### config.mk
export PLATFORM = asap7
export DESIGN_NAME = pmu_quota_mc
export DESIGN_NICKNAME = d
export VERILOG_FILES = /design/src/rtl/pmu_quota_pkg.sv /design/src/rtl/pmu_quota_chan.sv /design/src/rtl/pmu_quota_mc.sv
export SDC_FILE = /design/constraint.sdc
export NUM_CORES = 1
export LEC_CHECK = 0
export BUFFER_PORTS_ARGS = -buffer_cell BUFx2_ASAP7_75t_R
export CORE_UTILIZATION = 45
export CORNER = TC
export CTS_CLUSTER_DIAMETER = 10
export CTS_CLUSTER_SIZE = 25
export DETAILED_ROUTE_END_ITERATION = 10
export GPL_ROUTABILITY_DRIVEN = 0
export GPL_TIMING_DRIVEN = 0
export PLACE_DENSITY = 0.67
export SLEW_MARGIN = 20
export SYNTH_ARGS = -nofsm -noshare
export SYNTH_HDL_FRONTEND = slang
export SYNTH_SLANG_ARGS = --single-unit
### constraint.sdc
# times in ps, capacitances in fF
create_clock -name clk_i -period 1240 [get_ports clk_i]
set_input_delay 372 -clock clk_i [delete_from_list [all_inputs] [get_ports clk_i]]
set_output_delay 372 -clock clk_i [all_outputs]
set_load 10 [all_outputs]
### src/rtl/pmu_quota_pkg.sv
// Shared sizing helpers for the multi-core PMU quota monitor.
package pmu_quota_pkg;

    // Accumulator width: wide enough to hold the sum of every counter without wrapping.
    function automatic int sum_width_f(input int reg_width, input int n_counters);
        return reg_width + $clog2(n_counters);
    endfunction

    // Width of the shared scan index.
    function automatic int idx_width_f(input int n_counters);
        return $clog2(n_counters);
    endfunction

endpackage

### src/rtl/pmu_quota_chan.sv
// One quota channel: accumulates the masked counters of a sweep, publishes the
// total on clean sweeps and keeps the sticky quota-exceeded interrupt.
module pmu_quota_chan
    import pmu_quota_pkg::*;
#(
    parameter int REG_WIDTH  = 32,
    parameter int N_COUNTERS = 9,
    localparam int SUM_WIDTH = sum_width_f(REG_WIDTH, N_COUNTERS),
    localparam int IDX_W     = idx_width_f(N_COUNTERS)
) (
    input  logic                  clk_i,
    input  logic                  rst_i,
    input  logic [IDX_W-1:0]      idx_i,
    input  logic                  first_i,
    input  logic                  last_i,
    input  logic [REG_WIDTH-1:0]  value_i,
    input  logic [N_COUNTERS-1:0] mask_i,
    input  logic [SUM_WIDTH-1:0]  limit_i,
    input  logic                  clear_i,
    output logic [SUM_WIDTH-1:0]  sum_o,
    output logic                  valid_o,
    output logic                  intr_o
);

    logic [SUM_WIDTH-1:0]  acc_q, acc_d;
    logic [N_COUNTERS-1:0] old_mask_q, old_mask_d;
    logic                  dirty_q, dirty_d;
    logic [SUM_WIDTH-1:0]  sum_q, sum_d;
    logic                  valid_q, valid_d;
    logic                  intr_q, intr_d;

    logic [SUM_WIDTH-1:0]  term;
    logic [SUM_WIDTH-1:0]  acc_sum;
    logic                  mask_chg;
    logic                  publish;

    // Accumulate, track mask stability and decide whether this sweep publishes.
    always_comb begin
        mask_chg   = (mask_i != old_mask_q);
        term       = mask_i[idx_i] ? SUM_WIDTH'(value_i) : '0;
        acc_sum    = acc_q + term;
        acc_d      = first_i ? term : acc_sum;
        old_mask_d = mask_i;
        // A change on the wrap cycle itself keeps the next sweep dirty as well.
        dirty_d    = last_i ? mask_chg : (dirty_q | mask_chg);
        publish    = last_i && !dirty_q && !mask_chg;
        sum_d      = publish ? acc_sum : sum_q;
        valid_d    = publish;
        // Set has priority over a simultaneous clear.
        intr_d     = (intr_q && !clear_i) || (publish && (acc_sum > limit_i));
    end

    // State and output registers with synchronous reset.
    always_ff @(posedge clk_i) begin
        if (rst_i) begin
            acc_q      <= '0;
            old_mask_q <= '0;
            dirty_q    <= 1'b0;
            sum_q      <= '0;
            valid_q    <= 1'b0;
            intr_q     <= 1'b0;
        end else begin
            acc_q      <= acc_d;
            old_mask_q <= old_mask_d;
            dirty_q    <= dirty_d;
            sum_q      <= sum_d;
            valid_q    <= valid_d;
            intr_q     <= intr_d;
        end
    end

    assign sum_o   = sum_q;
    assign valid_o = valid_q;
    assign intr_o  = intr_q;

endmodule

### src/rtl/pmu_quota_mc.sv
// Multi-core quota monitor: one shared scan index and counter mux feeding
// N_CORES independent quota channels.
module pmu_quota_mc
    import pmu_quota_pkg::*;
#(
    parameter int REG_WIDTH  = 32,
    parameter int N_COUNTERS = 9,
    parameter int N_CORES    = 4,
    localparam int SUM_WIDTH = sum_width_f(REG_WIDTH, N_COUNTERS)
) (
    input  logic                                    clk_i,
    input  logic                                    rstn_i,
    input  logic                                    softrst_i,
    input  logic [N_COUNTERS-1:0][REG_WIDTH-1:0]    counter_value_i,
    input  logic [N_CORES-1:0][N_COUNTERS-1:0]      quota_mask_i,
    input  logic [N_CORES-1:0][SUM_WIDTH-1:0]       quota_limit_i,
    input  logic [N_CORES-1:0]                      intr_clear_i,
    output logic [N_CORES-1:0][SUM_WIDTH-1:0]       quota_sum_o,
    output logic [N_CORES-1:0]                      sum_valid_o,
    output logic [N_CORES-1:0]                      intr_quota_o
);

    localparam int IDX_W = idx_width_f(N_COUNTERS);

    logic                 rst;
    logic [IDX_W-1:0]     idx_q, idx_d;
    logic                 first, last;
    logic [REG_WIDTH-1:0] sel_value;

    assign rst = !rstn_i || softrst_i;

    // Scan index: 0 .. N_COUNTERS-1, then wrap.
    always_comb begin
        first = (idx_q == '0);
        last  = (idx_q == IDX_W'(N_COUNTERS - 1));
        idx_d = last ? '0 : idx_q + 1'b1;
    end

    // Scan index register.
    always_ff @(posedge clk_i) begin
        if (rst) begin
            idx_q <= '0;
        end else begin
            idx_q <= idx_d;
        end
    end

    // Single counter mux shared by every channel.
    always_comb begin
        sel_value = '0;
        for (int k = 0; k < N_COUNTERS; k++) begin
            if (idx_q == IDX_W'(k)) begin
                sel_value = counter_value_i[k];
            end
        end
    end

    for (genvar c = 0; c < N_CORES; c++) begin : g_chan
        pmu_quota_chan #(
            .REG_WIDTH  (REG_WIDTH),
            .N_COUNTERS (N_COUNTERS)
        ) u_chan (
            .clk_i   (clk_i),
            .rst_i   (rst),
            .idx_i   (idx_q),
            .first_i (first),
            .last_i  (last),
            .value_i (sel_value),
            .mask_i  (quota_mask_i[c]),
            .limit_i (quota_limit_i[c]),
            .clear_i (intr_clear_i[c]),
            .sum_o   (quota_sum_o[c]),
            .valid_o (sum_valid_o[c]),
            .intr_o  (intr_quota_o[c])
        );
    end

endmodule

==> results.md, run 1 <==
- Tmin final: 1237 ps
- Cell Count, Final, Fillers Out: 5777
- Final Cycle Share: 99.7%
- Slew @ Worst Pin: 211 ps
- Unique masters post-synth: 59
- RSZ-0062 raised after global routing: no
- Crit Path Class: input port to flip-flop
- Largest family of logic cells by synthesized area: compound AO/OA/AOI/OAI gates
- Worst-case clock buffer depth: 3
- Post-synthesis async set-or-reset flop share: 0%
- Slowest cell delay on critical path: 125 ps
- M2 Wirelength: 7370 um
- Peak supply drop: 1540 uV
- Fillers: 6913
- Mapped Nets: 5252
- Mapped Cells: 4774
- Adder-cell share of the synthesized area: 2.94%
- Max-Cap Viols: 0
- Core region area: 0.00122 mm^2
- XOR/XNOR share of the synthesized area: 11.6%
- Register area share after synthesis: 17.8%
- Num CTS Buffers: 31
- CTS tree: built
- Clock sink count: 340
- Detailed Route WL: 24900 um
- Vias: 55200
- Antenna Nets Post-Route: 0
- Final Hold Fails: 0
- Avg Synthesized Cell Area: 0.116 um^2
- Critical path launch point: counter_value_i[32]
- Synth Flop Type: DFFHQNx1
- Post-DP HPWL: 20100 um
- Drt drc: 0
- Leak: 592 nW
- DR WL M3: 10800 um
- Die height: 37.1 um
- Cell Area, Synth: 556 um^2
- First-pass GRT wire length: 32700 um
- Worst-Skew Late Latency: 116 ps
- Root buffer cell: BUFx8
- Worst hold start: g_chan[2].u_chan.dirty_q$_SDFF_PP0_
- CP Max Fanout: 5
- Port bufs: 626
- Post-CTS setup buffer count: 0
- Synth warn: 1
- WL/cell: 4.32 um
- Hold_buf cts: 0
- Ant diodes: 0
- CP max-delay cell: NAND3x1
- Worst min path class: flip-flop to flip-flop
- Simple-gate share of the synthesized area: 28.9%
- Vias/cell: 9.56
- CP Launch Type: input port
- Critical Path RT: 1341 ps
- Compound-Gate Fraction of Synth Area: 30.5%
- Post-layout nets: 5907
- Fmax: 809 MHz
- Initial Util: 45.5%
- Final setup viols: 0
- DR top layer: M7
- Vias in the first global route: 46000
- Slew headroom: 34.0%
- RR Startpoint: idx_q[1]$_SDFF_PP0_
- Tot Pwr: 1.30 mW
- M4 Routed Length: 4550 um
- Clock transition at path regs: 18 ps
- GRT overflow: 0
- Largest net degree at the start of global routing: 25
- Power per cell area: 2060 mW/mm^2
- Initial detailed-routing violation count: 1492
- CP endpoint kind: flip-flop
- CP Data Arrival Time: 1338 ps
- Post-placement cell count: 5723
- Area grow syn2layout: 13.0%
- Layout cell share with drive strength beyond 1: 47.7%
- # IOs: 627
- CTS H-tree depth: 1
- Status: completed
- Overall Global Routing Usage: 20.5%
- Flops & latches, synth: 340
- Count of final max-slew check failures: 0
- Die area: 0.00138 mm^2
- TritonRoute pass-1 iters: 6
- Fin Clk Skew: 16.5 ps
- Rows: 129
- Die width: 37.1 um
- Ordered cell list for the critical path: BUFx2, AND2x2, AO21x1, AOI221x1, NAND3x1, AND2x2, NAND2x1, FAx1, INVx2, OA211x2, OR4x1, OA211x2, OA31x2, OAI21x1, AO211x2, AO21x1, XOR2x2, XNOR2x2, OR5x1, OR5x1, OR4x1, OR4x1, AO21x1, AND3x1
- Hold Slack: 64.2 ps
[synthesized netlist by cell type, types with 12 or more instances]
| master | number | area (um^2) |
|---|---|---|
| AND4x1 | 95 | 9.70 |
| AOI21x1 | 43 | 5.02 |
| OA33x2 | 14 | 2.04 |
| BUFx2 | 257 | 18.7 |
| NOR2x1 | 163 | 14.3 |
| OA22x2 | 17 | 2.48 |
| OA21x2 | 235 | 24.0 |
| NAND3x1 | 27 | 4.33 |
| AO31x2 | 27 | 6.30 |
| MAJx2 | 120 | 15.7 |
| AO221x1 | 64 | 9.33 |
| XNOR2x2 | 320 | 51.3 |
| AND2x2 | 351 | 30.7 |
| OAI21x1 | 94 | 11.0 |
| BUFx6f | 12 | 1.75 |
| INVx1 | 436 | 19.1 |
| BUFx3 | 51 | 4.46 |
| OR2x2 | 86 | 7.52 |
| AOI221x1 | 31 | 6.33 |
| AOI22x1 | 37 | 5.39 |
| OA211x2 | 244 | 28.5 |
| AND5x1 | 53 | 6.18 |
| OA31x2 | 38 | 8.31 |
| AO22x1 | 34 | 4.46 |
| NAND2x1 | 357 | 31.2 |
| DFFHQNx1 | 340 | 99.1 |
| XOR2x2 | 76 | 12.2 |
| AO32x1 | 89 | 10.4 |
| OR4x1 | 73 | 7.45 |
| AOI211x1 | 27 | 4.72 |
| OR5x1 | 32 | 3.73 |
| AO21x1 | 365 | 31.9 |
| AO211x2 | 21 | 4.90 |
| OR3x1 | 160 | 14.0 |
| AND3x1 | 301 | 26.3 |
| NOR3x1 | 15 | 2.41 |
[cells by family (layout without fill, tap and decap cells)]
group / Yosys count / in the layout
XOR/XNOR: 401 / 401
adder cells (fa/ha/maj): 123 / 123
flip-flops: 340 / 340
AO/OA/AOI/OAI: 1410 / 1410
AND/OR/NAND/NOR: 1729 / 1729
buffers and inverters: 771 / 1451
[stage by stage]
stage	util, %	cell area [um^2]	TNS, ps	setup slack, ps
detailed placement	50.0	611	-384	-149
CTS	51.4	628	0	7.46
global placement	50.0	611	-366	-146
global route	51.4	628	0	5.05
floorplan	-	556	0	37.5
finish	51.4	628	0	3.31
[flip-flops by register name (all words and copies together), names as in the netlist]
register                  flops
g_chan.u_chan.acc_q         144
g_chan.u_chan.sum_o         144
g_chan.u_chan.dirty_q         4
g_chan.u_chan.old_mask_q     36
g_chan.u_chan.valid_o         4
g_chan.u_chan.intr_o          4
idx_q                         4
[layout make-up]
type | count | area [um^2] | area share [%]
multi-input combinational | 3663 | 411 | 65.4
sequential | 340 | 99.1 | 15.8
timing repair buffer | 626 | 45.6 | 7.26
buffer | 328 | 26.3 | 4.18
inverter | 439 | 19.3 | 3.07
clock buffer | 32 | 9.58 | 1.52
tap | 323 | 9.42 | 1.50
clock inverter | 26 | 7.99 | 1.27
[routing by layer]
metal / global-route usage, % / vias up
M7: 0.0280 / -
M6: 0.0580 / 3
M5: 10.3 / 87
M4: 12.4 / 1286
M3: 38.3 / 6325
M2: 40.1 / 29100
M1: - / 18400
[worst paths after layout]
kind	endpoint	slack (ps)	cells past startpoint
max	g_chan[3].u_chan.intr_o$_SDFF_PP0_	3	24
min	g_chan[2].u_chan.valid_o$_SDFF_PP0_	64	1
max reg2reg	g_chan[3].u_chan.intr_o$_SDFF_PP0_	95	25
min reg2reg	g_chan[2].u_chan.valid_o$_SDFF_PP0_	64	1
[worst max-delay path, delay by kind of cell]
family	cells	cell delay (ps)
buffers and inverters	2	42
AOI/OAI and AO/OA	9	355
xor gates and xnor gates	2	70
adders and majority gates	1	39
and+or+nand+nor	10	446
[power breakdown]
part | switching (mW) | internal (mW) | leakage [nW]
logic | 0.313 | 0.248 | 495
clock network | 0.196 | 0.190 | 21.8
registers | 0.0109 | 0.336 | 74.9
total | 0.520 | 0.774 | 592
[repair_timing]
action                                 4_1_cts  5_1_grt
endpoints found under the hold margin        0        0
cloned                                       0        0
gates resized for setup                      2        4
pin swaps                                    0        0
setup endpoints to repair                    2        3
[layout by cell type, fill, tap and decap left out, drive strengths merged, types with 76 or more instances in the layout]
| cell type | instances |
|---|---|
| XOR2 | 76 |
| OA21 | 235 |
| NAND2 | 357 |
| AO32 | 89 |
| XNOR2 | 325 |
| MAJ | 120 |
| OAI21 | 94 |
| DFFHQN | 340 |
| AND3 | 303 |
| NOR2 | 166 |
| AO21 | 367 |
| INV | 447 |
| OR3 | 162 |
| OR2 | 86 |
| BUF | 986 |
| AND4 | 97 |
| OA211 | 244 |
| AND2 | 354 |
Power figures use the tool's default switching activity.
==> inputs of run 2 (changes only) <==
--- a/config.mk
+++ b/config.mk
@@ -8,12 +8,14 @@
 export BUFFER_PORTS_ARGS = -buffer_cell BUFx2_ASAP7_75t_R
 export CORE_UTILIZATION = 45
 export CORNER = TC
+export CTS_BUF_LIST = BUFx16f_ASAP7_75t_R
 export CTS_CLUSTER_DIAMETER = 10
 export CTS_CLUSTER_SIZE = 25
 export DETAILED_ROUTE_END_ITERATION = 10
 export GPL_ROUTABILITY_DRIVEN = 0
 export GPL_TIMING_DRIVEN = 0
 export PLACE_DENSITY = 0.67
+export RECOVER_POWER = 100
 export SLEW_MARGIN = 20
 export SYNTH_ARGS = -nofsm -noshare
 export SYNTH_HDL_FRONTEND = slang
==> results.md, run 2 (same netlist as run 1, synthesis figures left out) <==
- Status: finished with violations
- Failing checks: setup timing
- Commonest non-fill, non-tap cell in the layout: BUFx2
- Tmin final: 1241 ps
- Port bufs: 626
- Overall Global Routing Usage: 20.4%
- Placed Instance Area: 611 um^2
- Final Cycle Share: 100%
- Clock transition at path regs: 17 ps
- CP Data Arrival Time: 1321 ps
- Critical Path RT: 1320 ps
- Root buffer cell: BUFx16f
- Drt drc: 0
- Reg2reg path depth: 25
- CTS tree: built
- Power per cell area: 2070 mW/mm^2
- Fmax: 806 MHz
- M4 Routed Length: 4570 um
- RSZ-0062 raised after global routing: no
- Ant diodes: 0
- CP endpoint kind: flip-flop
- Final Hold Fails: 0
- Area grow syn2layout: 13.1%
- Slowest cell delay on critical path: 51 ps
- Cell Count, Final, Fillers Out: 5777
- Worst path top cell family by delay: compound AO/OA/AOI/OAI gates
- Vias: 55300
- Fillers: 6906
- RR Startpoint: idx_q[0]$_SDFF_PP0_
- WL/cell: 4.31 um
- Clock sink count: 340
- Hold Crit Depth: 1
- Crit Path Class: input port to flip-flop
- TritonRoute pass-1 iters: 5
- Worst hold start: g_chan[2].u_chan.dirty_q$_SDFF_PP0_
- Layout cell share with drive strength beyond 1: 47.6%
- Count of final max-slew check failures: 0
- Vias in the first global route: 46000
- M2 GRT Util: 40.0%
- Post-DP HPWL: 20100 um
- CP Launch Type: input port
- Post-place setup slack: -149 ps
- Post-layout nets: 5907
- M4 usage: 12.2%
- Max-Cap Viols: 0
- Rows: 129
- Fin area: 629 um^2
- Slew @ Worst Pin: 209 ps
- Gr busiest metal: M2
- Post-placement cell count: 5723
- Num CTS Buffers: 31
- Fin worst setup slack: -1.06 ps
- Fin Clk Skew: 11.1 ps
- Vias/cell: 9.57
- GRT overflow: 0
- Detailed Route WL: 24900 um
- Die area: 0.00138 mm^2
- CP max-delay cell: AO211x2
- M2 Wirelength: 7320 um
- CTS H-tree depth: 1
- WP buf/inv: 6
- Commonest non-fill, non-tap cells in the layout: BUFx2, INVx1, AO21x1, NAND2x1, AND2x2
- Grt M3 use: 38.2%
- Leak: 593 nW
- # IOs: 627
- First-pass GRT wire length: 32700 um
- Hold_buf cts: 0
- Initial detailed-routing violation count: 1453
- Worst-case clock buffer depth: 3
- DR WL M3: 10700 um
- FF-to-FF End: g_chan[3].u_chan.intr_o$_SDFF_PP0_
- Initial Util: 45.5%
- Slew headroom: 34.6%
- Peak supply drop: 1670 uV
- Core region area: 0.00122 mm^2
- Worst min path class: flip-flop to flip-flop
- Hold Crit Endpoint: g_chan[2].u_chan.valid_o$_SDFF_PP0_
- CP Max Fanout: 19
- Final setup viols: 1
- Die width: 37.1 um
- Worst-Skew Late Latency: 92 ps
- Die height: 37.1 um
- Largest net degree at the start of global routing: 25
- Antenna Nets Post-Route: 0
- Hold Slack: 63.8 ps
- Reg2Reg Setup Slack: 123 ps
-- run 2: through the flow --
| step | util, % | TNS, ps | power [mW] |
|---|---|---|---|
| detailed placement | 50.0 | -384 | 0.901 |
| CTS | 51.4 | 0 | 1.28 |
| floorplan | - | 0 | 0.771 |
| finish | 51.4 | -1.06 | 1.30 |
| global placement | 50.0 | -366 | 0.898 |
| global route | 51.4 | 0 | 1.32 |
-- run 2: layer usage --
layer,vias to the layer above,share of wire (%)
M1,18400,-
M2,29000,29
M3,6410,43
M4,1342,18
M5,88,8.7
M6,2,0.43
M7,-,0.0080
-- run 2: worst max path at each step --
stage	start	to	slack, ps	cells after the start
floorplan	quota_mask_i[28]	g_chan[3].u_chan.intr_o$_SDFF_PP0_	38	27
global route	quota_mask_i[28]	g_chan[3].u_chan.intr_o$_SDFF_PP0_	1	27
finish	quota_mask_i[27]	g_chan[3].u_chan.intr_o$_SDFF_PP0_	-1	27
CTS	quota_mask_i[28]	g_chan[3].u_chan.intr_o$_SDFF_PP0_	8	27
global placement	quota_mask_i[28]	g_chan[3].u_chan.intr_o$_SDFF_PP0_	-146	28
detailed placement	quota_mask_i[28]	g_chan[3].u_chan.intr_o$_SDFF_PP0_	-149	28
-- run 2: final cells by class --
type	count	area, um^2	area share (%)
plain buffers	327	26.2	4.17
well taps	323	9.42	1.50
clock inverters	27	8.03	1.28
repair buffers	627	45.7	7.27
flip-flops and latches	340	99.1	15.8
multi-input cells	3663	411	65.4
clock buffers	31	9.94	1.58
inverters	439	19.3	3.07
-- run 2: what timing repair did --
action / 4_1_cts / 5_1_grt
gates resized for setup: 4 / 7
pin swaps: 0 / 1
setup buffers: 0 / 1
endpoints found under the setup margin: 3 / 3
-- run 2: report_power, final --
part           leakage [nW]  total, mW  internal [mW]  switching, mW
Clock                  22.6      0.395          0.198          0.197
Sequential             74.9      0.347          0.336         0.0109
Combinational           495      0.561          0.248          0.312
==> inputs of run 3 (changes only) <==
--- a/config.mk
+++ b/config.mk
@@ -6,6 +6,7 @@
 export NUM_CORES = 1
 export LEC_CHECK = 0
 export BUFFER_PORTS_ARGS = -buffer_cell BUFx2_ASAP7_75t_R
+export CORE_ASPECT_RATIO = 0.9
 export CORE_UTILIZATION = 45
 export CORNER = TC
 export CTS_BUF_LIST = BUFx16f_ASAP7_75t_R
==> results.md, run 3 (same netlist as run 1, synthesis figures left out) <==
- Crit Path Class: input port to flip-flop
- Worst-Skew Late Latency: 92 ps
- Hold Slack: 57.7 ps
- Peak supply drop: 1360 uV
- Final setup viols: 1
- Vias in the first global route: 46200
- Tmin final: 1248 ps
- Final Hold Fails: 0
- Slew headroom: 34.0%
- Port bufs: 626
- Flop pwr share: 26.5%
- WL/cell: 4.38 um
- Psw: 524 uW
- Gate power share: 43.0%
- CP Max Fanout: 19
- # IOs: 627
- TritonRoute pass-1 iters: 6
- CP endpoint kind: flip-flop
- Commonest non-fill, non-tap cell in the layout: BUFx2
- Area grow syn2layout: 13.1%
- Initial Util: 45.2%
- Tot Pwr: 1.31 mW
- Rows: 123
- CP Data Arrival Time: 1316 ps
- Layout cell share with drive strength beyond 1: 47.6%
- Reg2reg path depth: 28
- Die width: 39.0 um
- GRT overflow: 0
- Clock Power Share: 30.4%
- Die height: 35.3 um
- M2 Wirelength: 7370 um
- CTS H-tree depth: 1
- Fin Clk Skew: 12.4 ps
- Critical Path RT: 1308 ps
- Die area: 0.00138 mm^2
- Failing checks: setup timing
- M4 Routed Length: 4800 um
- Worst min path class: flip-flop to flip-flop
- Post-CTS setup buffer count: 0
- Max-Cap Viols: 0
- Post-DP HPWL: 20300 um
- Clock transition at path regs: 24 ps
- Detailed Route WL: 25200 um
- Commonest non-fill, non-tap cells in the layout: BUFx2, INVx1, AO21x1, NAND2x1, AND2x2
- Vias: 55900
- Switching share of power: 40.1%
- Initial detailed-routing violation count: 1450
- CP Launch Type: input port
- First-pass GRT wire length: 33100 um
- Ant diodes: 0
- Overall Global Routing Usage: 20.6%
- Clock sink count: 340
- Fillers: 6869
- Fmax: 802 MHz
- Leak: 593 nW
- Drt drc: 0
- Antenna Nets Post-Route: 0
- CTS tree: built
- Cell-internal power: 782 uW
- Status: finished with violations
- Root buffer cell: BUFx16f
- Fin worst setup slack: -7.64 ps
- Hold Crit Depth: 1
- Largest net degree at the start of global routing: 26
- RSZ-0062 raised after global routing: no
- Final Cycle Share: 101%
- Num CTS Buffers: 30
- Vias/cell: 9.70
- Slew @ Worst Pin: 211 ps
- Core region area: 0.00123 mm^2
- Count of final max-slew check failures: 0
- Power per cell area: 2080 mW/mm^2
- DR WL M3: 11000 um
- Worst-case clock buffer depth: 3
- Post-layout nets: 5906
-- run 3: worst max-delay path: stages --
cell and delay [ps]:
BUFx2 20, NAND2x1 9, OA211x2 38, NOR3x1 32
OR3x1 25, BUFx2 35, BUFx2 50, BUFx3 56
BUFx2 52, BUFx2 51, NAND2x1 22, FAx1 36
INVx1 23, OR4x1 37, OA21x2 21, AO221x1 40
OA211x2 44, OA21x2 37, XNOR2x2 35, OAI22x1 14
AO21x1 24, OR4x1 42, OR5x1 45, OR4x1 46
OA211x2 38, OA221x2 40, OAI21x1 13
-- run 3: layout make-up --
cell class | count | area (um^2) | share of cell area, %
clock buffers | 31 | 9.94 | 1.58
flip-flops and latches | 340 | 99.1 | 15.8
clock inverters | 25 | 8.33 | 1.32
inverters | 439 | 19.3 | 3.07
plain buffers | 328 | 26.3 | 4.18
repair buffers | 626 | 45.6 | 7.26
multi-input cells | 3663 | 411 | 65.4
well taps | 308 | 8.98 | 1.43
-- run 3: power by group through the flow --
stage          Clock, mW  Combinational (mW)  Sequential [mW]
2_1_floorplan          0               0.415            0.356
3_3_place_gp           0               0.541            0.358
3_5_place_dp           0               0.544            0.358
4_1_cts            0.396               0.545            0.347
5_1_grt            0.407               0.566            0.347
6_report           0.398               0.563            0.347
-- run 3: worst paths after layout --
| check | from | endpoint | slack [ps] |
|---|---|---|---|
| hold / removal | g_chan[2].u_chan.dirty_q$_SDFF_PP0_ | g_chan[2].u_chan.valid_o$_SDFF_PP0_ | 58 |
| setup / recovery | quota_mask_i[1] | g_chan[0].u_chan.intr_o$_SDFF_PP0_ | -8 |
| setup reg to reg | idx_q[0]$_SDFF_PP0_ | g_chan[2].u_chan.intr_o$_SDFF_PP0_ | 120 |
| hold reg to reg | g_chan[2].u_chan.dirty_q$_SDFF_PP0_ | g_chan[2].u_chan.valid_o$_SDFF_PP0_ | 58 |
-- run 3: through the flow --
stage	area (um^2)	utilization (%)	std cells	setup TNS (ps)	setup slack [ps]
2_1_floorplan	556	-	4774	0	37.5
3_3_place_gp	610	49.7	5708	-379	-157
3_5_place_dp	610	49.7	5708	-388	-159
4_1_cts	629	51.2	5760	0	14.8
5_1_grt	629	51.2	5760	0	5.04
6_report	629	51.2	5760	-7.64	-7.64
-- run 3: repair_timing --
action / 4_1_cts / 5_1_grt
hold endpoints to repair: 0 / 0
pin swaps: 0 / 0
endpoints found under the setup margin: 3 / 3
hold buffers: 0 / 0
resized for setup: 3 / 8
-- run 3: per-layer routing --
metal,GRT usage [%],vias up,part of all wire (%)
M1,-,18400,-
M2,41.1,29400,29
M3,39.1,6580,44
M4,12.6,1326,19
M5,8.47,141,7.3
M6,0.648,4,0.73
M7,0,-,0.0040
